==> src/rtl/ofmap_pkg.sv <==
// Shared definitions for the OFMAP writer: FSM encoding, default widths, frame sizing.
// Optional build macro used by this slice: OFMAP_RELU_EN (see ofmap_writer).
package ofmap_pkg;

    typedef enum logic [1:0] {
        ST_IDLE  = 2'd0,
        ST_RUN   = 2'd1,
        ST_DRAIN = 2'd2,
        ST_DONE  = 2'd3
    } state_e;

    localparam int DEF_DATA_WIDTH  = 16;
    localparam int DEF_TILING_SIZE = 8;
    localparam int DEF_NUM_TILES   = 64;
    localparam int DEF_ADDR_WIDTH  = 16;
    localparam int DEF_FIFO_DEPTH  = 16;
    localparam int SEL_WIDTH       = 4;

    function automatic int frame_total(input int num_tiles, input int tiling_size);
        return num_tiles * tiling_size;
    endfunction

endpackage

==> src/rtl/ofmap_if.sv <==
// Element stream in from the tile write sequencer and SRAM write port out of the OFMAP writer.
interface ofmap_if #(
    parameter int DATA_WIDTH = 16,
    parameter int ADDR_WIDTH = 16
);
    logic                  valid_in;
    logic [3:0]            sel_in;
    logic [DATA_WIDTH-1:0] data_in;
    logic                  mem_ready;
    logic                  mem_wr_en;
    logic [ADDR_WIDTH-1:0] mem_addr;
    logic [DATA_WIDTH-1:0] mem_wdata;

    // Environment side: drives the element stream and the SRAM ready.
    modport master (
        output valid_in, sel_in, data_in, mem_ready,
        input  mem_wr_en, mem_addr, mem_wdata
    );

    // Writer side.
    modport slave (
        input  valid_in, sel_in, data_in, mem_ready,
        output mem_wr_en, mem_addr, mem_wdata
    );
endinterface

==> src/rtl/ofmap_fifo.sv <==
// Show-ahead synchronous FIFO; head is valid whenever empty is low.
module ofmap_fifo #(
    parameter int DATA_WIDTH = 16,
    parameter int DEPTH      = 16
) (
    input  logic                  clk,
    input  logic                  rst_n,
    input  logic                  push,
    input  logic                  pop,
    input  logic [DATA_WIDTH-1:0] wdata,
    output logic                  full,
    output logic                  empty,
    output logic [DATA_WIDTH-1:0] head
);
    localparam int PW = $clog2(DEPTH);

    logic [PW:0]           wr_ptr_r;
    logic [PW:0]           rd_ptr_r;
    logic [DATA_WIDTH-1:0] mem_r [DEPTH];
    logic                  push_ok_s;
    logic                  pop_ok_s;

    // A push into a full FIFO is legal when the head leaves in the same cycle.
    assign push_ok_s = push && (!full || pop);
    assign pop_ok_s  = pop && !empty;

    assign empty = (wr_ptr_r == rd_ptr_r);
    assign full  = (wr_ptr_r[PW] != rd_ptr_r[PW]) &&
                   (wr_ptr_r[PW-1:0] == rd_ptr_r[PW-1:0]);
    assign head  = mem_r[rd_ptr_r[PW-1:0]];

    // Read/write pointers with wrap bit.
    always_ff @(posedge clk or negedge rst_n) begin
        if (!rst_n) begin
            wr_ptr_r <= '0;
            rd_ptr_r <= '0;
        end else begin
            if (push_ok_s) begin
                wr_ptr_r <= wr_ptr_r + (PW+1)'(1);
            end
            if (pop_ok_s) begin
                rd_ptr_r <= rd_ptr_r + (PW+1)'(1);
            end
        end
    end

    // Storage array.
    always_ff @(posedge clk or negedge rst_n) begin
        if (!rst_n) begin
            for (int i = 0; i < DEPTH; i++) begin
                mem_r[i] <= '0;
            end
        end else if (push_ok_s) begin
            mem_r[wr_ptr_r[PW-1:0]] <= wdata;
        end
    end

endmodule

==> src/rtl/ofmap_writer.sv <==
// Buffers the tile element stream and writes it to OFMAP SRAM at base_addr + element count.
// Build option OFMAP_RELU_EN: clamp negative (signed) elements to zero before buffering.
module ofmap_writer
    import ofmap_pkg::*;
#(
    parameter int DATA_WIDTH  = DEF_DATA_WIDTH,
    parameter int TILING_SIZE = DEF_TILING_SIZE,
    parameter int NUM_TILES   = DEF_NUM_TILES,
    parameter int ADDR_WIDTH  = DEF_ADDR_WIDTH,
    parameter int FIFO_DEPTH  = DEF_FIFO_DEPTH
) (
    input  logic                  clk,
    input  logic                  rst_n,
    input  logic                  start,
    input  logic [ADDR_WIDTH-1:0] base_addr,
    ofmap_if.slave                bus,
    output logic                  busy,
    output logic                  frame_done,
    output logic                  overflow,
    output logic                  seq_err
);
    localparam int TOTAL = frame_total(NUM_TILES, TILING_SIZE);
    localparam int CW    = $clog2(TOTAL + 1);
    localparam logic [CW-1:0]        TOTAL_C  = CW'(TOTAL);
    localparam logic [SEL_WIDTH-1:0] LAST_IDX = SEL_WIDTH'(TILING_SIZE - 1);

    state_e                 state_r;
    state_e                 state_s;
    logic [CW-1:0]          push_cnt_r;
    logic [CW-1:0]          wr_cnt_r;
    logic [CW-1:0]          push_cnt_s;
    logic [CW-1:0]          wr_cnt_s;
    logic [ADDR_WIDTH-1:0]  addr_r;
    logic [SEL_WIDTH-1:0]   idx_r;
    logic                   overflow_r;
    logic                   seq_err_r;
    logic                   in_run_s;
    logic                   active_s;
    logic                   wr_en_s;
    logic                   push_s;
    logic                   pop_s;
    logic                   drop_s;
    logic                   sel_bad_s;
    logic                   fifo_full_s;
    logic                   fifo_empty_s;
    logic [DATA_WIDTH-1:0]  fifo_head_s;
    logic [DATA_WIDTH-1:0]  push_data_s;

    ofmap_fifo #(
        .DATA_WIDTH (DATA_WIDTH),
        .DEPTH      (FIFO_DEPTH)
    ) u_fifo (
        .clk   (clk),
        .rst_n (rst_n),
        .push  (push_s),
        .pop   (pop_s),
        .wdata (push_data_s),
        .full  (fifo_full_s),
        .empty (fifo_empty_s),
        .head  (fifo_head_s)
    );

    // Push/pop/drop decode and next counter values.
    always_comb begin
        in_run_s   = (state_r == ST_RUN);
        active_s   = in_run_s || (state_r == ST_DRAIN);
        wr_en_s    = active_s && !fifo_empty_s;
        pop_s      = wr_en_s && bus.mem_ready;
        push_s     = 1'b0;
        drop_s     = 1'b0;
        if (bus.valid_in) begin
            if (in_run_s) begin
                push_s = !fifo_full_s || pop_s;
                drop_s = fifo_full_s && !pop_s;
            end else begin
                drop_s = (state_r == ST_DRAIN);
            end
        end else begin
            push_s = 1'b0;
        end
        sel_bad_s  = (bus.sel_in != (idx_r + SEL_WIDTH'(1)));
        push_cnt_s = push_cnt_r + CW'(push_s);
        wr_cnt_s   = wr_cnt_r + CW'(pop_s);
    end

    // Optional ReLU clamp ahead of the buffer.
    always_comb begin
        push_data_s = bus.data_in;
`ifdef OFMAP_RELU_EN
        if (bus.data_in[DATA_WIDTH-1]) begin
            push_data_s = '0;
        end else begin
            push_data_s = bus.data_in;
        end
`endif
    end

    // Next-state logic.
    always_comb begin
        state_s = state_r;
        case (state_r)
            ST_IDLE: begin
                if (start) begin
                    state_s = ST_RUN;
                end else begin
                    state_s = ST_IDLE;
                end
            end
            ST_RUN: begin
                if ((push_cnt_s == TOTAL_C) && (wr_cnt_s == TOTAL_C)) begin
                    state_s = ST_DONE;
                end else if (push_cnt_s == TOTAL_C) begin
                    state_s = ST_DRAIN;
                end else begin
                    state_s = ST_RUN;
                end
            end
            ST_DRAIN: begin
                if (wr_cnt_s == TOTAL_C) begin
                    state_s = ST_DONE;
                end else begin
                    state_s = ST_DRAIN;
                end
            end
            ST_DONE: state_s = ST_IDLE;
            default: state_s = ST_IDLE;
        endcase
    end

    // State register.
    always_ff @(posedge clk or negedge rst_n) begin
        if (!rst_n) begin
            state_r <= ST_IDLE;
        end else begin
            state_r <= state_s;
        end
    end

    // Counters, address generator and sticky flags; a honoured start reinitialises the frame.
    always_ff @(posedge clk or negedge rst_n) begin
        if (!rst_n) begin
            push_cnt_r <= '0;
            wr_cnt_r   <= '0;
            addr_r     <= '0;
            idx_r      <= '0;
            overflow_r <= 1'b0;
            seq_err_r  <= 1'b0;
        end else if ((state_r == ST_IDLE) && start) begin
            push_cnt_r <= '0;
            wr_cnt_r   <= '0;
            addr_r     <= base_addr;
            idx_r      <= '0;
            overflow_r <= 1'b0;
            seq_err_r  <= 1'b0;
        end else begin
            push_cnt_r <= push_cnt_s;
            wr_cnt_r   <= wr_cnt_s;
            if (pop_s) begin
                addr_r <= addr_r + ADDR_WIDTH'(1);
            end
            if (drop_s) begin
                overflow_r <= 1'b1;
            end
            // Expected index follows the push count, so one bad sel does not cascade.
            if (push_s) begin
                if (sel_bad_s) begin
                    seq_err_r <= 1'b1;
                end
                if (idx_r == LAST_IDX) begin
                    idx_r <= '0;
                end else begin
                    idx_r <= idx_r + SEL_WIDTH'(1);
                end
            end
        end
    end

    assign bus.mem_wr_en = wr_en_s;
    assign bus.mem_addr  = addr_r;
    assign bus.mem_wdata = wr_en_s ? fifo_head_s : '0;
    assign busy          = active_s;
    assign frame_done    = (state_r == ST_DONE);
    assign overflow      = overflow_r;
    assign seq_err       = seq_err_r;

endmodule

==> src/flat_wrapper.sv <==
// flat-port wrapper written by rule: the top's interface ports become plain ports
module ofmap_writer_flat import ofmap_pkg::*;
#(
    parameter int DATA_WIDTH  = DEF_DATA_WIDTH,
    parameter int TILING_SIZE = DEF_TILING_SIZE,
    parameter int NUM_TILES   = DEF_NUM_TILES,
    parameter int ADDR_WIDTH  = DEF_ADDR_WIDTH,
    parameter int FIFO_DEPTH  = DEF_FIFO_DEPTH
)
  (clk, rst_n, start, base_addr, busy, frame_done, overflow, seq_err, bus_valid_in, bus_sel_in, bus_data_in, bus_mem_ready, bus_mem_wr_en, bus_mem_addr, bus_mem_wdata);
  ofmap_if #(.DATA_WIDTH(DATA_WIDTH), .ADDR_WIDTH(ADDR_WIDTH)) bus_i ();
  input  logic clk;
  input  logic rst_n;
  input  logic start;
  input  logic [ADDR_WIDTH-1:0] base_addr;
  output logic busy;
  output logic frame_done;
  output logic overflow;
  output logic seq_err;
  input wire logic [$bits(bus_i.valid_in)-1:0] bus_valid_in;
  input wire logic [$bits(bus_i.sel_in)-1:0] bus_sel_in;
  input wire logic [$bits(bus_i.data_in)-1:0] bus_data_in;
  input wire logic [$bits(bus_i.mem_ready)-1:0] bus_mem_ready;
  output wire logic [$bits(bus_i.mem_wr_en)-1:0] bus_mem_wr_en;
  output wire logic [$bits(bus_i.mem_addr)-1:0] bus_mem_addr;
  output wire logic [$bits(bus_i.mem_wdata)-1:0] bus_mem_wdata;
  assign bus_i.valid_in = bus_valid_in;
  assign bus_i.sel_in = bus_sel_in;
  assign bus_i.data_in = bus_data_in;
  assign bus_i.mem_ready = bus_mem_ready;
  assign bus_mem_wr_en = bus_i.mem_wr_en;
  assign bus_mem_addr = bus_i.mem_addr;
  assign bus_mem_wdata = bus_i.mem_wdata;
  ofmap_writer #(.DATA_WIDTH(DATA_WIDTH), .TILING_SIZE(TILING_SIZE), .NUM_TILES(NUM_TILES), .ADDR_WIDTH(ADDR_WIDTH), .FIFO_DEPTH(FIFO_DEPTH)) u_core (.clk(clk), .rst_n(rst_n), .start(start), .base_addr(base_addr), .bus(bus_i), .busy(busy), .frame_done(frame_done), .overflow(overflow), .seq_err(seq_err));
endmodule
==> config.mk <==
export PLATFORM = asap7
export DESIGN_NAME = ofmap_writer_flat
export DESIGN_NICKNAME = d
export VERILOG_FILES = /design/src/rtl/ofmap_pkg.sv /design/src/rtl/ofmap_if.sv /design/src/rtl/ofmap_fifo.sv /design/src/rtl/ofmap_writer.sv /design/src/flat_wrapper.sv
export SDC_FILE = /design/constraint.sdc
export NUM_CORES = 1
export LEC_CHECK = 0
export BUFFER_PORTS_ARGS = -buffer_cell BUFx2_ASAP7_75t_R
export CORE_UTILIZATION = 62
export CORNER = WC
export CTS_CLUSTER_SIZE = 12
export DETAILED_ROUTE_END_ITERATION = 6
export PLACE_DENSITY = 0.9
export SYNTH_ARGS = -nofsm -noshare
export SYNTH_HDL_FRONTEND = slang
export SYNTH_HIERARCHICAL = 1
export SYNTH_MINIMUM_KEEP_SIZE = 0
export SYNTH_SLANG_ARGS = --single-unit
==> constraint.sdc <==
# times in ps, capacitances in fF
create_clock -name clk -period 1000 [get_ports clk]
set_input_delay 150 -clock clk [delete_from_list [all_inputs] [get_ports clk]]
set_output_delay 150 -clock clk [all_outputs]
set_load 2 [all_outputs]
==> asap7_excerpts/config.mk <==
# Excerpt of asap7/config.mk
# The design's config.mk overrides what is set with ?=.
export DONT_USE_CELLS          = *x1p*_ASAP7* *xp*_ASAP7*
export DONT_USE_CELLS          += SDF* ICG*
export MIN_ROUTING_LAYER       ?= M2
export MIN_CLK_ROUTING_LAYER   ?= M4
export MAX_ROUTING_LAYER       ?= M7
==> asap7_excerpts/tech.lef <==
# Excerpt of asap7/lef/asap7_tech_1x_201209.lef
LAYER M2
  TYPE ROUTING ;
  DIRECTION HORIZONTAL ;
  WIDTH 0.018 ;
  PITCH 0.045 0.036 ;
END M2
LAYER M3
  TYPE ROUTING ;
  DIRECTION VERTICAL ;
  PITCH 0.036 ;
  WIDTH 0.018 ;
END M3
LAYER M4
  TYPE ROUTING ;
  DIRECTION HORIZONTAL ;
  PITCH 0.048 ;
  WIDTH 0.024 ;
END M4
LAYER M5
  TYPE ROUTING ;
  DIRECTION VERTICAL ;
  PITCH 0.048 ;
  WIDTH 0.024 ;
END M5
LAYER M6
  TYPE ROUTING ;
  DIRECTION HORIZONTAL ;
  PITCH 0.064 ;
  WIDTH 0.032 ;
END M6
LAYER M7
  TYPE ROUTING ;
  DIRECTION VERTICAL ;
  PITCH 0.064 ;
  WIDTH 0.032 ;
  TYPE ROUTING ;
  DIRECTION VERTICAL ;
END M7
# Excerpt of asap7/lef/asap7sc7p5t_28_R_1x_220121a.lef
SITE asap7sc7p5t
  CLASS CORE ;
  SIZE 0.054 BY 0.270 ;
END asap7sc7p5t
==> asap7_excerpts/setRC.tcl <==
# Excerpt of asap7/setRC.tcl
# kohm/um and fF/um, for estimates until the routed wires are extracted.
set_layer_rc -layer M2 -resistance 4.62311E-02 -capacitance 1.84542E-01
set_layer_rc -layer M3 -resistance 3.63251E-02 -capacitance 1.53955E-01
set_layer_rc -layer M4 -resistance 2.03083E-02 -capacitance 1.89434E-01
set_layer_rc -layer M5 -resistance 1.93005E-02 -capacitance 1.71593E-01
set_layer_rc -layer M6 -resistance 1.18619E-02 -capacitance 1.76146E-01
set_layer_rc -layer M7 -resistance 1.25311E-02 -capacitance 1.47030E-01
set_wire_rc -signal -resistance 3.23151E-02 -capacitance 1.73323E-01
set_wire_rc -clock -resistance 5.13971E-02 -capacitance 1.44549E-01
==> asap7_excerpts/cells.lib <==
/* An excerpt, not the whole library; the values are those that the flow read. Cells: for some kinds
   of gate, the type with the most instances after synthesis. Some cells of the worst setup path
   after synthesis are included. Some of that path's arcs have their delay table, with only the
   index points near the path's slews and loads. Of an arc's conditions, only those that set its
   delay on the path are kept. Further tables are examples, with their first few index points only.
   Units and nominal conditions, the same in each file, are given once. Other cells, attributes and
   tables are omitted. */
/* asap7/lib/NLDM/asap7sc7p5t_INVBUF_RVT_SS_nldm_220122.lib.gz */
library (asap7sc7p5t_INVBUF_RVT_SS_nldm_211120) {
  delay_model : table_lookup;
  capacitive_load_unit (1,ff);
  leakage_power_unit : "1pW";
  time_unit : "1ps";
  voltage_unit : "1V";
  nom_temperature : 100;
  nom_voltage : 0.63;
  operating_conditions (PVT_0P63V_100C) {
    process : 1;
    temperature : 100;
    voltage : 0.63;
  }
  lu_table_template (delay_template_7x7_x1) {
    variable_1 : input_net_transition;
    variable_2 : total_output_net_capacitance;
  }
  cell (BUFx2_ASAP7_75t_R) {
    area : 0.0729;
    leakage_power () {
      value : 1885.9;
    }
    pin (Y) {
      direction : output;
      function : "A";
      timing () {
        related_pin : "A";
        timing_sense : positive_unate;
        timing_type : combinational;
        cell_fall (delay_template_7x7_x1) {
          index_1 ("20, 40");
          index_2 ("5.76, 11.52, 23.04");
          values ( \
            "45.5072, 60.0092, 88.1342", \
            "52.5143, 66.8659, 94.9252" \
          );
        }
      }
    }
    pin (A) {
      direction : input;
      capacitance : 0.5065;
    }
  }
  cell (INVx1_ASAP7_75t_R) {
    area : 0.04374;
    leakage_power () {
      value : 707.158;
    }
    pin (Y) {
      direction : output;
      function : "!A";
      timing () {
        related_pin : "A";
        timing_sense : negative_unate;
        timing_type : combinational;
        cell_rise (delay_template_7x7_x1) {
          index_1 ("20, 40");
          index_2 ("2.88, 5.76");
          values ( \
            "29.3156, 47.7034", \
            "36.9058, 55.3468" \
          );
        }
      }
    }
    pin (A) {
      direction : input;
      capacitance : 0.578766;
    }
  }
}
/* asap7/lib/NLDM/asap7sc7p5t_OA_RVT_SS_nldm_211120.lib.gz */
library (asap7sc7p5t_OA_RVT_SS_nldm_211120) {
  lu_table_template (delay_template_7x7_x1) {
    variable_1 : input_net_transition;
    variable_2 : total_output_net_capacitance;
  }
  cell (OA21x2_ASAP7_75t_R) {
    area : 0.10206;
    leakage_power () {
      value : 2495.68;
    }
    pin (Y) {
      direction : output;
      function : "(A1 * B) + (A2 * B)";
      timing () {
        related_pin : "B";
        timing_sense : positive_unate;
        timing_type : combinational;
        when : "(A1 * !A2)";
        cell_fall (delay_template_7x7_x1) {
          index_1 ("10, 20");
          index_2 ("1.44, 2.88, 5.76");
          values ( \
            "26.643, 31.1295, 38.8608", \
            "30.3804, 34.8714, 42.6134" \
          );
        }
      }
    }
    pin (A1) {
      direction : input;
      capacitance : 0.513005;
    }
    pin (A2) {
      direction : input;
      capacitance : 0.542924;
    }
    pin (B) {
      direction : input;
      capacitance : 0.531608;
    }
  }
}
/* asap7/lib/NLDM/asap7sc7p5t_SEQ_RVT_SS_nldm_220123.lib */
library (asap7sc7p5t_SEQ_RVT_SS_nldm_220123) {
  power_lut_template (passive_power_template_7x1) {
    variable_1 : input_transition_time;
  }
  cell (DFFASRHQNx1_ASAP7_75t_R) {
    area : 0.37908;
    leakage_power () {
      value : 4004.39;
    }
    pin (QN) {
      direction : output;
      function : "IQN";
    }
    pin (CLK) {
      direction : input;
      capacitance : 0.433982;
      internal_power () {
        when : "(!D * !RESETN * !SETN * !QN)";
        rise_power (passive_power_template_7x1) {
          index_1 ("5, 10, 20");
          values ( \
            "0.212268, 0.210696, 0.208206" \
          );
        }
      }
    }
    pin (D) {
      direction : input;
      capacitance : 0.527811;
    }
    pin (RESETN) {
      direction : input;
      capacitance : 0.704025;
    }
    pin (SETN) {
      direction : input;
      capacitance : 1.02641;
    }
    ff (IQN,IQNN) {
      clear : "!SETN";
      clocked_on : "CLK";
      next_state : "!D";
      preset : "!RESETN";
    }
  }
}
/* asap7/lib/NLDM/asap7sc7p5t_SIMPLE_RVT_SS_nldm_211120.lib.gz */
library (asap7sc7p5t_SIMPLE_RVT_SS_nldm_211120) {
  lu_table_template (delay_template_7x7_x1) {
    variable_1 : input_net_transition;
    variable_2 : total_output_net_capacitance;
  }
  power_lut_template (power_template_7x7_x1) {
    variable_1 : input_transition_time;
    variable_2 : total_output_net_capacitance;
  }
  cell (NAND2x1_ASAP7_75t_R) {
    area : 0.08748;
    leakage_power () {
      value : 1019.9;
    }
    pin (Y) {
      direction : output;
      function : "(!A) + (!B)";
      timing () {
        related_pin : "B";
        timing_sense : negative_unate;
        timing_type : combinational;
        cell_rise (delay_template_7x7_x1) {
          index_1 ("20, 40, 80, 160");
          index_2 ("0.72, 1.44");
          values ( \
            "17.548, 22.3197", \
            "23.1055, 29.3877", \
            "30.7731, 39.3122", \
            "41.2719, 53.0757" \
          );
        }
      }
      internal_power () {
        related_pin : "B";
        rise_power (power_template_7x7_x1) {
          index_1 ("5, 10, 20");
          index_2 ("0.72, 1.44");
          values ( \
            "0.154834, 0.159677", \
            "0.148475, 0.154539", \
            "0.143537, 0.146808" \
          );
        }
      }
    }
    pin (A) {
      direction : input;
      capacitance : 0.924899;
    }
    pin (B) {
      direction : input;
      capacitance : 0.924444;
    }
  }
}
# Word-level counts from Yosys, hierarchy flattened
# Index checks and enable logic that the tools add are counted.
[totals] register_bits=310 latch_bits=0 mem_bits_rw=0 romBits=0 word_cells=94 n_memories=0
[classes] add_sub_neg=6 n_mul=0 n_div=0 magnitude_cmp=3 eq_ne=10 shift=0 mux=28 bitwise_logic=2 n_reduce_logical=20
[op_table] op="256-bit bitwise mux" n=1
[op_table] op="16-bit two-way mux" n=6
[op_table] op="16-bit binary-select mux with 4-bit select" n=1
[op_table] op="16-bit demux with 4-bit select" n=1
[op_table] op="10-bit by 1-bit adder with 10-bit output" n=2
[op_table] op="10-bit equality test (second input constant)" n=2
[op_table] op="10-bit two-way mux" n=2
[op_table] op="16-bit by 1-bit adder with 16-bit output (second input constant)" n=1
[op_table] op="4-bit two-way mux" n=3
[op_table] op="1-bit two-way mux" n=11
[op_table] op="5-bit by 1-bit adder with 5-bit output (second input constant)" n=2
[op_table] op="5-bit >= comparator (second input constant)" n=2
[op_table] op="4-bit inverter with 5-bit output" n=2
[op_table] op="1-bit logical AND" n=9
[op_table] op="2-bit one-hot mux with 4 select lines" n=1
[op_table] op="2-bit nonzero test" n=4
[op_table] op="5-bit equality test" n=1
[op_table] op="5-bit by 1-bit < comparator with 1-bit output (second input constant)" n=1
[op_table] op="4-bit by 1-bit adder with 4-bit output (second input constant)" n=1
[op_table] op="2-bit equality test (second input constant)" n=2
[op_table] op="4-bit by 3-bit equality test with 1-bit output (second input constant)" n=1
[op_table] op="4-bit equality test" n=1
[op_table] op="2-bit two-way mux" n=2
[op_table] op="4-bit != test" n=1
[op_table] op="other kinds (6)" n=9

# Longest topological paths before layout
[depth] word_depth=12 ltp_mapped=15 ltp_nobuf=10

# By module
# Netlist, hierarchy kept.
[modules_own_cells] mod="ofmap_fifo" instances=1 cells_each=1376 area_per_inst_um2=204.820
[modules_own_cells] mod="ofmap_writer" instances=1 cells_each=278 area_per_inst_um2=38.724

# Worst setup path before layout
# No wires, ideal clock.
[synth_path] path_kind="register -> register" start="reg u_core.u_fifo.rd_ptr_r[3]" end="reg u_core/u_fifo/mem_r[11] (netlist name)" setup_time_ps=34.1 arrival_ps=750.5 required_ps=965.9 slack_ps=215.4 path_stages_with_launch=16 n_path_buf=5 cell_sequence="DFFASRHQNx1 -> BUFx4f -> XNOR2x2 -> AND5x2 -> BUFx6f -> OA21x2 -> OR4x2 -> BUFx2 -> INVx1 -> INVx1 -> OR5x1 -> AO21x1 -> BUFx3 -> BUFx2 -> NAND2x1 -> OA21x2"
[synth_between] elab_cells_between_ends=11 classes_between="eq/ne (2); mux (2); reduce/logical (7)"
[synth_lines] item="start, declared" line_no="ofmap_fifo.sv:18" source="logic [PW:0] rd_ptr_r;"
[synth_lines] item="start signal, assigned" line_no="ofmap_fifo.sv:42" source="rd_ptr_r <= rd_ptr_r + (PW+1)'(1);"
[synth_lines] item="4-bit equality test" line_no="ofmap_fifo.sv:29" source="(wr_ptr_r[PW-1:0] == rd_ptr_r[PW-1:0]);"
[synth_lines] item="1-bit logical AND" line_no="ofmap_fifo.sv:28" source="assign full = (wr_ptr_r[PW] != rd_ptr_r[PW]) &&"
[synth_lines] item="named net u_core.fifo_full_s" line_no="ofmap_writer.sv:44" source="logic fifo_full_s;"
[synth_lines] item="1-bit logical NOT" line_no="ofmap_writer.sv:73" source="push_s = !fifo_full_s || pop_s;"
[synth_lines] item="1-bit logical OR" line_no="ofmap_writer.sv:73"
[synth_lines] item="1-bit two-way mux" line_no="ofmap_writer.sv:72" source="if (in_run_s) begin"
[synth_lines] item="1-bit two-way mux" line_no="ofmap_writer.sv:71" source="if (bus.valid_in) begin"
[synth_lines] item="named net u_core.push_s" line_no="ofmap_writer.sv:40" source="logic push_s;"
[synth_lines] item="1-bit logical AND" line_no="ofmap_fifo.sv:24" source="assign push_ok_s = push && (!full || pop);"
[synth_lines] item="end signal, assigned by index" line_no="ofmap_fifo.sv:54" source="mem_r[wr_ptr_r[PW-1:0]] <= wdata;"
[synth_lines] item="end, declared" line_no="ofmap_fifo.sv:19" source="logic [DATA_WIDTH-1:0] mem_r [DEPTH];"
# The timed path passes the listed nets, and every way through them passes these cells.
# A chain may end at the register's enable or synchronous reset.

# Worst setup path after layout
[layout_path] start="reg u_core.u_fifo.rd_ptr_r[0]" end="out bus_mem_wdata[0]"
[layout_between] elab_chain_len=5 elab_cells_between_ends=8 classes_between="eq/ne (1); mux (4); bitwise (1); reduce/logical (2)"
[layout_rtl] item="4-bit inverter with 5-bit output (not written as such)" line_no="ofmap_fifo.sv:30" source="assign head = mem_r[rd_ptr_r[PW-1:0]];"
[layout_rtl] item="16-bit binary-select mux with 4-bit select" line_no="ofmap_fifo.sv:30"
[layout_rtl] item="16-bit two-way mux (not written as such) (2 in a row)" line_no="ofmap_fifo.sv:30"
[layout_rtl] item="named net u_core.fifo_head_s[0]" line_no="ofmap_writer.sv:46" source="logic [DATA_WIDTH-1:0] fifo_head_s;"
[layout_rtl] item="16-bit two-way mux" line_no="ofmap_writer.sv:180" source="assign bus.mem_wdata = wr_en_s ? fifo_head_s : '0;"
[layout_rtl] item="end, declared" line_no="flat_wrapper.sv:26" source="output wire logic [$bits(bus_i.mem_wdata)-1:0] bus_mem_wdata;"
# The timed path passes the listed nets, and every way through them passes these cells. The select of a mux whose other input is x is not followed.

# Use of the excerpt's cells after synthesis
[synth_cells_by_type] cell="NAND2x1" n=468 total_area_um2=40.941
[synth_cells_by_type] cell="DFFASRHQNx1" n=310 total_area_um2=117.515
[synth_cells_by_type] cell="OA21x2" n=272 total_area_um2=27.760
[synth_cells_by_type] cell="BUFx2" n=97 total_area_um2=7.071
[synth_cells_by_type] cell="INVx1" n=97 total_area_um2=4.243
[synth_cells_by_type] cell="types not in the excerpt (37)" n=410 total_area_um2=46.014
[synth_cells_by_type] cell="all cells" n=1654 total_area_um2=243.544

# Cell delays on the worst setup path before layout
# No wires, ideal clock.
[synth_path_start] path_kind="register -> register" launch_clock_arrival_ps=0.0
[synth_path_arcs] cell="DFFASRHQNx1" arc="CLK->QN" edge_in_out="rise->rise" input_slew_ps=0.0 fanout=1 output_load_fF=0.95 cell_delay_ps=76.1
[synth_path_arcs] cell="BUFx4f" arc="A->Y" edge_in_out="rise->rise" input_slew_ps=33.6 fanout=9 output_load_fF=5.89 cell_delay_ps=38.8
[synth_path_arcs] cell="XNOR2x2" arc="A->Y" edge_in_out="rise->fall" input_slew_ps=27.2 fanout=2 output_load_fF=1.71 cell_delay_ps=59.2
[synth_path_arcs] cell="AND5x2" arc="B->Y" edge_in_out="fall->fall" input_slew_ps=20.6 fanout=10 output_load_fF=5.87 cell_delay_ps=51.8
[synth_path_arcs] cell="BUFx6f" arc="A->Y" edge_in_out="fall->fall" input_slew_ps=38.3 fanout=11 output_load_fF=6.24 cell_delay_ps=39.0
[synth_path_arcs] cell="OA21x2" arc="B->Y" edge_in_out="fall->fall" input_slew_ps=18.3 fanout=5 output_load_fF=2.94 cell_delay_ps=34.4
[synth_path_arcs] cell="OR4x2" arc="D->Y" edge_in_out="fall->fall" input_slew_ps=25.4 fanout=1 output_load_fF=0.51 cell_delay_ps=69.6
[synth_path_arcs] cell="BUFx2" arc="A->Y" edge_in_out="fall->fall" input_slew_ps=22.9 fanout=9 output_load_fF=5.93 cell_delay_ps=46.9
[synth_path_arcs] cell="INVx1" arc="A->Y" edge_in_out="fall->rise" input_slew_ps=36.3 fanout=6 output_load_fF=3.51 cell_delay_ps=39.6
[synth_path_arcs] cell="INVx1" arc="A->Y" edge_in_out="rise->fall" input_slew_ps=56.8 fanout=9 output_load_fF=4.37 cell_delay_ps=45.0
[synth_path_arcs] cell="OR5x1" arc="E->Y" edge_in_out="fall->fall" input_slew_ps=53.7 fanout=1 output_load_fF=0.53 cell_delay_ps=76.7
[synth_path_arcs] cell="AO21x1" arc="B->Y" edge_in_out="fall->fall" input_slew_ps=24.3 fanout=1 output_load_fF=0.59 cell_delay_ps=35.1
[synth_path_arcs] cell="BUFx3" arc="A->Y" edge_in_out="fall->fall" input_slew_ps=14.4 fanout=6 output_load_fF=4.34 cell_delay_ps=34.3
[synth_path_arcs] cell="BUFx2" arc="A->Y" edge_in_out="fall->fall" input_slew_ps=21.9 fanout=10 output_load_fF=6.95 cell_delay_ps=49.2
[synth_path_arcs] cell="NAND2x1" arc="B->Y" edge_in_out="fall->rise" input_slew_ps=41.2 fanout=1 output_load_fF=0.53 cell_delay_ps=21.7
[synth_path_arcs] cell="OA21x2" arc="B->Y" edge_in_out="rise->rise" input_slew_ps=26.7 fanout=1 output_load_fF=0.53 cell_delay_ps=33.2
[synth_path_end] arrival_ps=750.5 required_ps=965.9 slack_ps=215.4

==> impl_metrics.csv <==
group,metric,value,unit
status,status,"complete, no violations",
global_route,grtUsageTotal,12.59,%
clock_tree,htreeDepth,2,
floorplanning,initial_core_util,62.52,%
layout,layout-drive-gt1-share,32.04,%
pwr,seqPwrFrac,37.5,%
route,drc,0,
route,drtIter0Drc,419,
clock_tree,clk_pin_slew_worst_paths,23,ps
clock_tree,clk_latency,150,ps
pwr,combPwrFrac,46.6,%
layout,syn2layout_area_growth,9.884,%
layout,layout.nets,2000,
setup_path,path_max_fanout,71,
synthesis,ys_seq_area_share,48.25,%
synthesis,netlist_area,243.5,µm²
pwr,vdd_drop_max,0.002480,V
placed_design,dp.final_hpwl,3058,µm
floorplanning,die_x,21.82,µm
clock_tree,cts-resized-gates,0,
setup_path,arrival,817,ps
synthesis,synthCells,1654,
floorplanning,die-area,476.1,µm²
global_route,grt_pass1_wl,7891,µm
pwr,power_frac_clock,15.9,%
setup_path,path_class,"flip-flop to output port",
synthesis,async_flop_share,100.0,%
clock_tree,clk_path_buf_depth,3,
timing,finClkSkew,14.67,ps
clock_tree,hold_buffers,0,
setup_path,worstPathRequired,850,ps
route,vias,16841,
setup_path,end_kind,"output port",
timing,finalSetupViolCount,0,
pwr,powerDensity,5948,nW/µm²
synthesis,yosys_register_bits,310,
synthesis,synth_top_cells_by_count,"NAND2x1 (468), DFFASRHQNx1 (310), OA21x2 (272)",
clock_tree,cts_root_buf,"BUFx4",
route,drtAntennaViolNets,0,
placed_design,portBuffers,77,
floorplanning,core-area,389.5,µm²
hold_path,hold_path.class,"input port to asynchronous set/reset pin",
synthesis,yosys.area.top_type_share,48.25,%
timing,rsz0062_at_grt,"false",
setup_path,slowest_delay,144,ps
clock_tree,cts_tree,"built",
pwr,p_switching,0.5564,mW
synthesis,synth_cell_types,42,
timing,fin_crit_sh,96.71,%
synthesis,syn_area_per_cell,0.1472,µm²
pwr,p_leak,2385,nW
global_route,grt_pass1_vias,14958,
setup_path,startpoint_type,"flip-flop",
route,first_pass_iters,6,
synthesis,yosysMostFrequentCell,"NAND2x1",
run,timing.max_cap.violations,0,
pwr,switching_share,34.96,%
floorplanning,boundaryPins,78,
route,wirelength,5002,µm
placed_design,dp_cells,2065,
global_route,grt_max_degree,92,
timing,tightest_slew,289.0,ps
floorplanning,rows,73,
global_route,grt_overflow,0,
pwr,power.internal,1.033,mW
layout,num_antenna_cells,0,
route,wl_per_cell,2.347,µm
timing,fmax,1.034,GHz
timing,finalSetupTns,0,ps
timing,hold_viol_final,0,
timing,slew_violations,0,
placed_design,gp_congestion,0.5697,
clock_tree,cts_post_setup_buffers_inserted,0,
timing,relSlewSlack,9.691,%
synthesis,yosys_warnings,34,
setup_path,crit_chain,"BUFx5, BUFx3, NAND2x1, AO33x2, OR3x1, AO21x1, AND3x1, BUFx2",
layout,layout.cells.non_filler,2131,
floorplanning,die_y,21.82,µm
setup_path,cp_slowest_cell,"BUFx3",
clock_tree,cts_made_buffers,38,
synthesis,synthFlopType,"DFFASRHQNx1",
timing,min_period,967.1,ps
clock_tree,clock_sinks,310,
route,drt-vias-per-instance,7.903,
synthesis,yosysTopAreaCell,"DFFASRHQNx1",
synthesis,synth_area_leaders,"DFFASRHQNx1 (48%), NAND2x1 (17%), OA21x2 (11%)",
## per-stage QoR
stage | total power, mW | hold WS (ps) | worst slack, ps | util [%] | cell area [µm²]
2_1_floorplan | 1.230 | 99.85 | 215.4 | - | 257.0
3_3_place_gp | 1.317 | 102.7 | 145.4 | 66.05 | 257.3
6_report | 1.592 | 9.067 | 32.86 | 68.70 | 267.6
5_1_grt | 1.639 | 4.631 | 4.780 | 68.70 | 267.6
3_5_place_dp | 1.330 | 102.6 | 123.0 | 66.05 | 257.3
4_1_cts | 1.584 | 20.81 | 38.01 | 68.70 | 267.6
## power groups by stage
stage          Clock, mW  Sequential [mW]  Combinational (mW)
2_1_floorplan          0            0.577               0.653
5_1_grt            0.262            0.604               0.773
6_report           0.253            0.597               0.742
4_1_cts            0.252            0.595               0.736
3_5_place_dp           0            0.599               0.731
3_3_place_gp           0            0.597               0.720
## worst paths after layout
kind	start	to	slack, ps	cells past startpoint
worst max-delay path	u_core/u_fifo/rd_ptr_r[0]	bus_mem_wdata[0]	33	8
worst min-delay path	rst_n	u_core/u_fifo/mem_r[33]	9	1
worst max register to register	u_core/u_fifo/rd_ptr_r[2]	u_core/u_fifo/mem_r[70]	91	10
worst min register to register	u_core/u_fifo/mem_r[215]	u_core/u_fifo/mem_r[215]	103	2
max in group asynchronous	rst_n	u_core/u_fifo/mem_r[183]	755	2
min in group clk	base_addr[5]	u_core/bus.mem_addr[5]	37	2
## layer usage
layer	vias up	routed length, µm	global-route usage [%]
M5	2	83	1.793
M3	1537	2496	25.71
M6	0	1	0
M7	-	0	0
M1	5867	-	-
M2	9323	1633	31.09
M4	112	787	3.297
## worst max-delay path: cells and delay by family (launching register included)
family          cells  cell delay (ps)
compound gates      2               99
simple gates        3              103
buf+inv             3              319
flops               1              125
## placed cells by master, fill, tap and decap left out, types with 8 or more instances in the layout
cell	n
XNOR2x2	24
AND3x1	35
OA33x2	10
BUFx8	45
TIEHIx1	310
DFFASRHQNx1	310
OR5x1	12
AO33x2	33
BUFx2	95
OA21x2	272
AO21x2	16
NAND2x1	468
OR2x2	8
OAI21x1	15
OR4x1	19
AO21x1	33
NOR2x1	8
OR3x1	27
AND2x2	29
OA211x2	68
INVx1	97
XOR2x2	8
## final cells by class
cell class	instances	area (µm²)
fillers	1776	121.9
flip-flops and latches	310	117.5
multi-input cells	1108	110.4
tie cells	310	13.56
clock buffers	66	10.31
repair buffers	90	7.042
inverters	101	4.578
well taps	146	4.257
## cell families after synthesis
group | Yosys count | synth area share (%)
AND/OR/NAND/NOR | 622 | 22.96
AO/OA/AOI/OAI | 451 | 19.98
flip-flops | 310 | 48.25
buffers and inverters | 234 | 6.454
XOR/XNOR | 35 | 2.323
other | 2 | 0.03592
## state kept, by name, indices dropped and copies added, names as in the netlist
signal / cells
u_core/u_fifo/wr_ptr_r: 5
u_core/state_r: 2
u_core/u_fifo/rd_ptr_r: 5
u_core/bus.mem_addr: 16
u_core/seq_err: 1
u_core/idx_r: 4
u_core/overflow: 1
u_core/push_cnt_r: 10
u_core/wr_cnt_r: 10
u_core/u_fifo/mem_r: 256
Note: power is estimated with default switching activity, not from simulation.
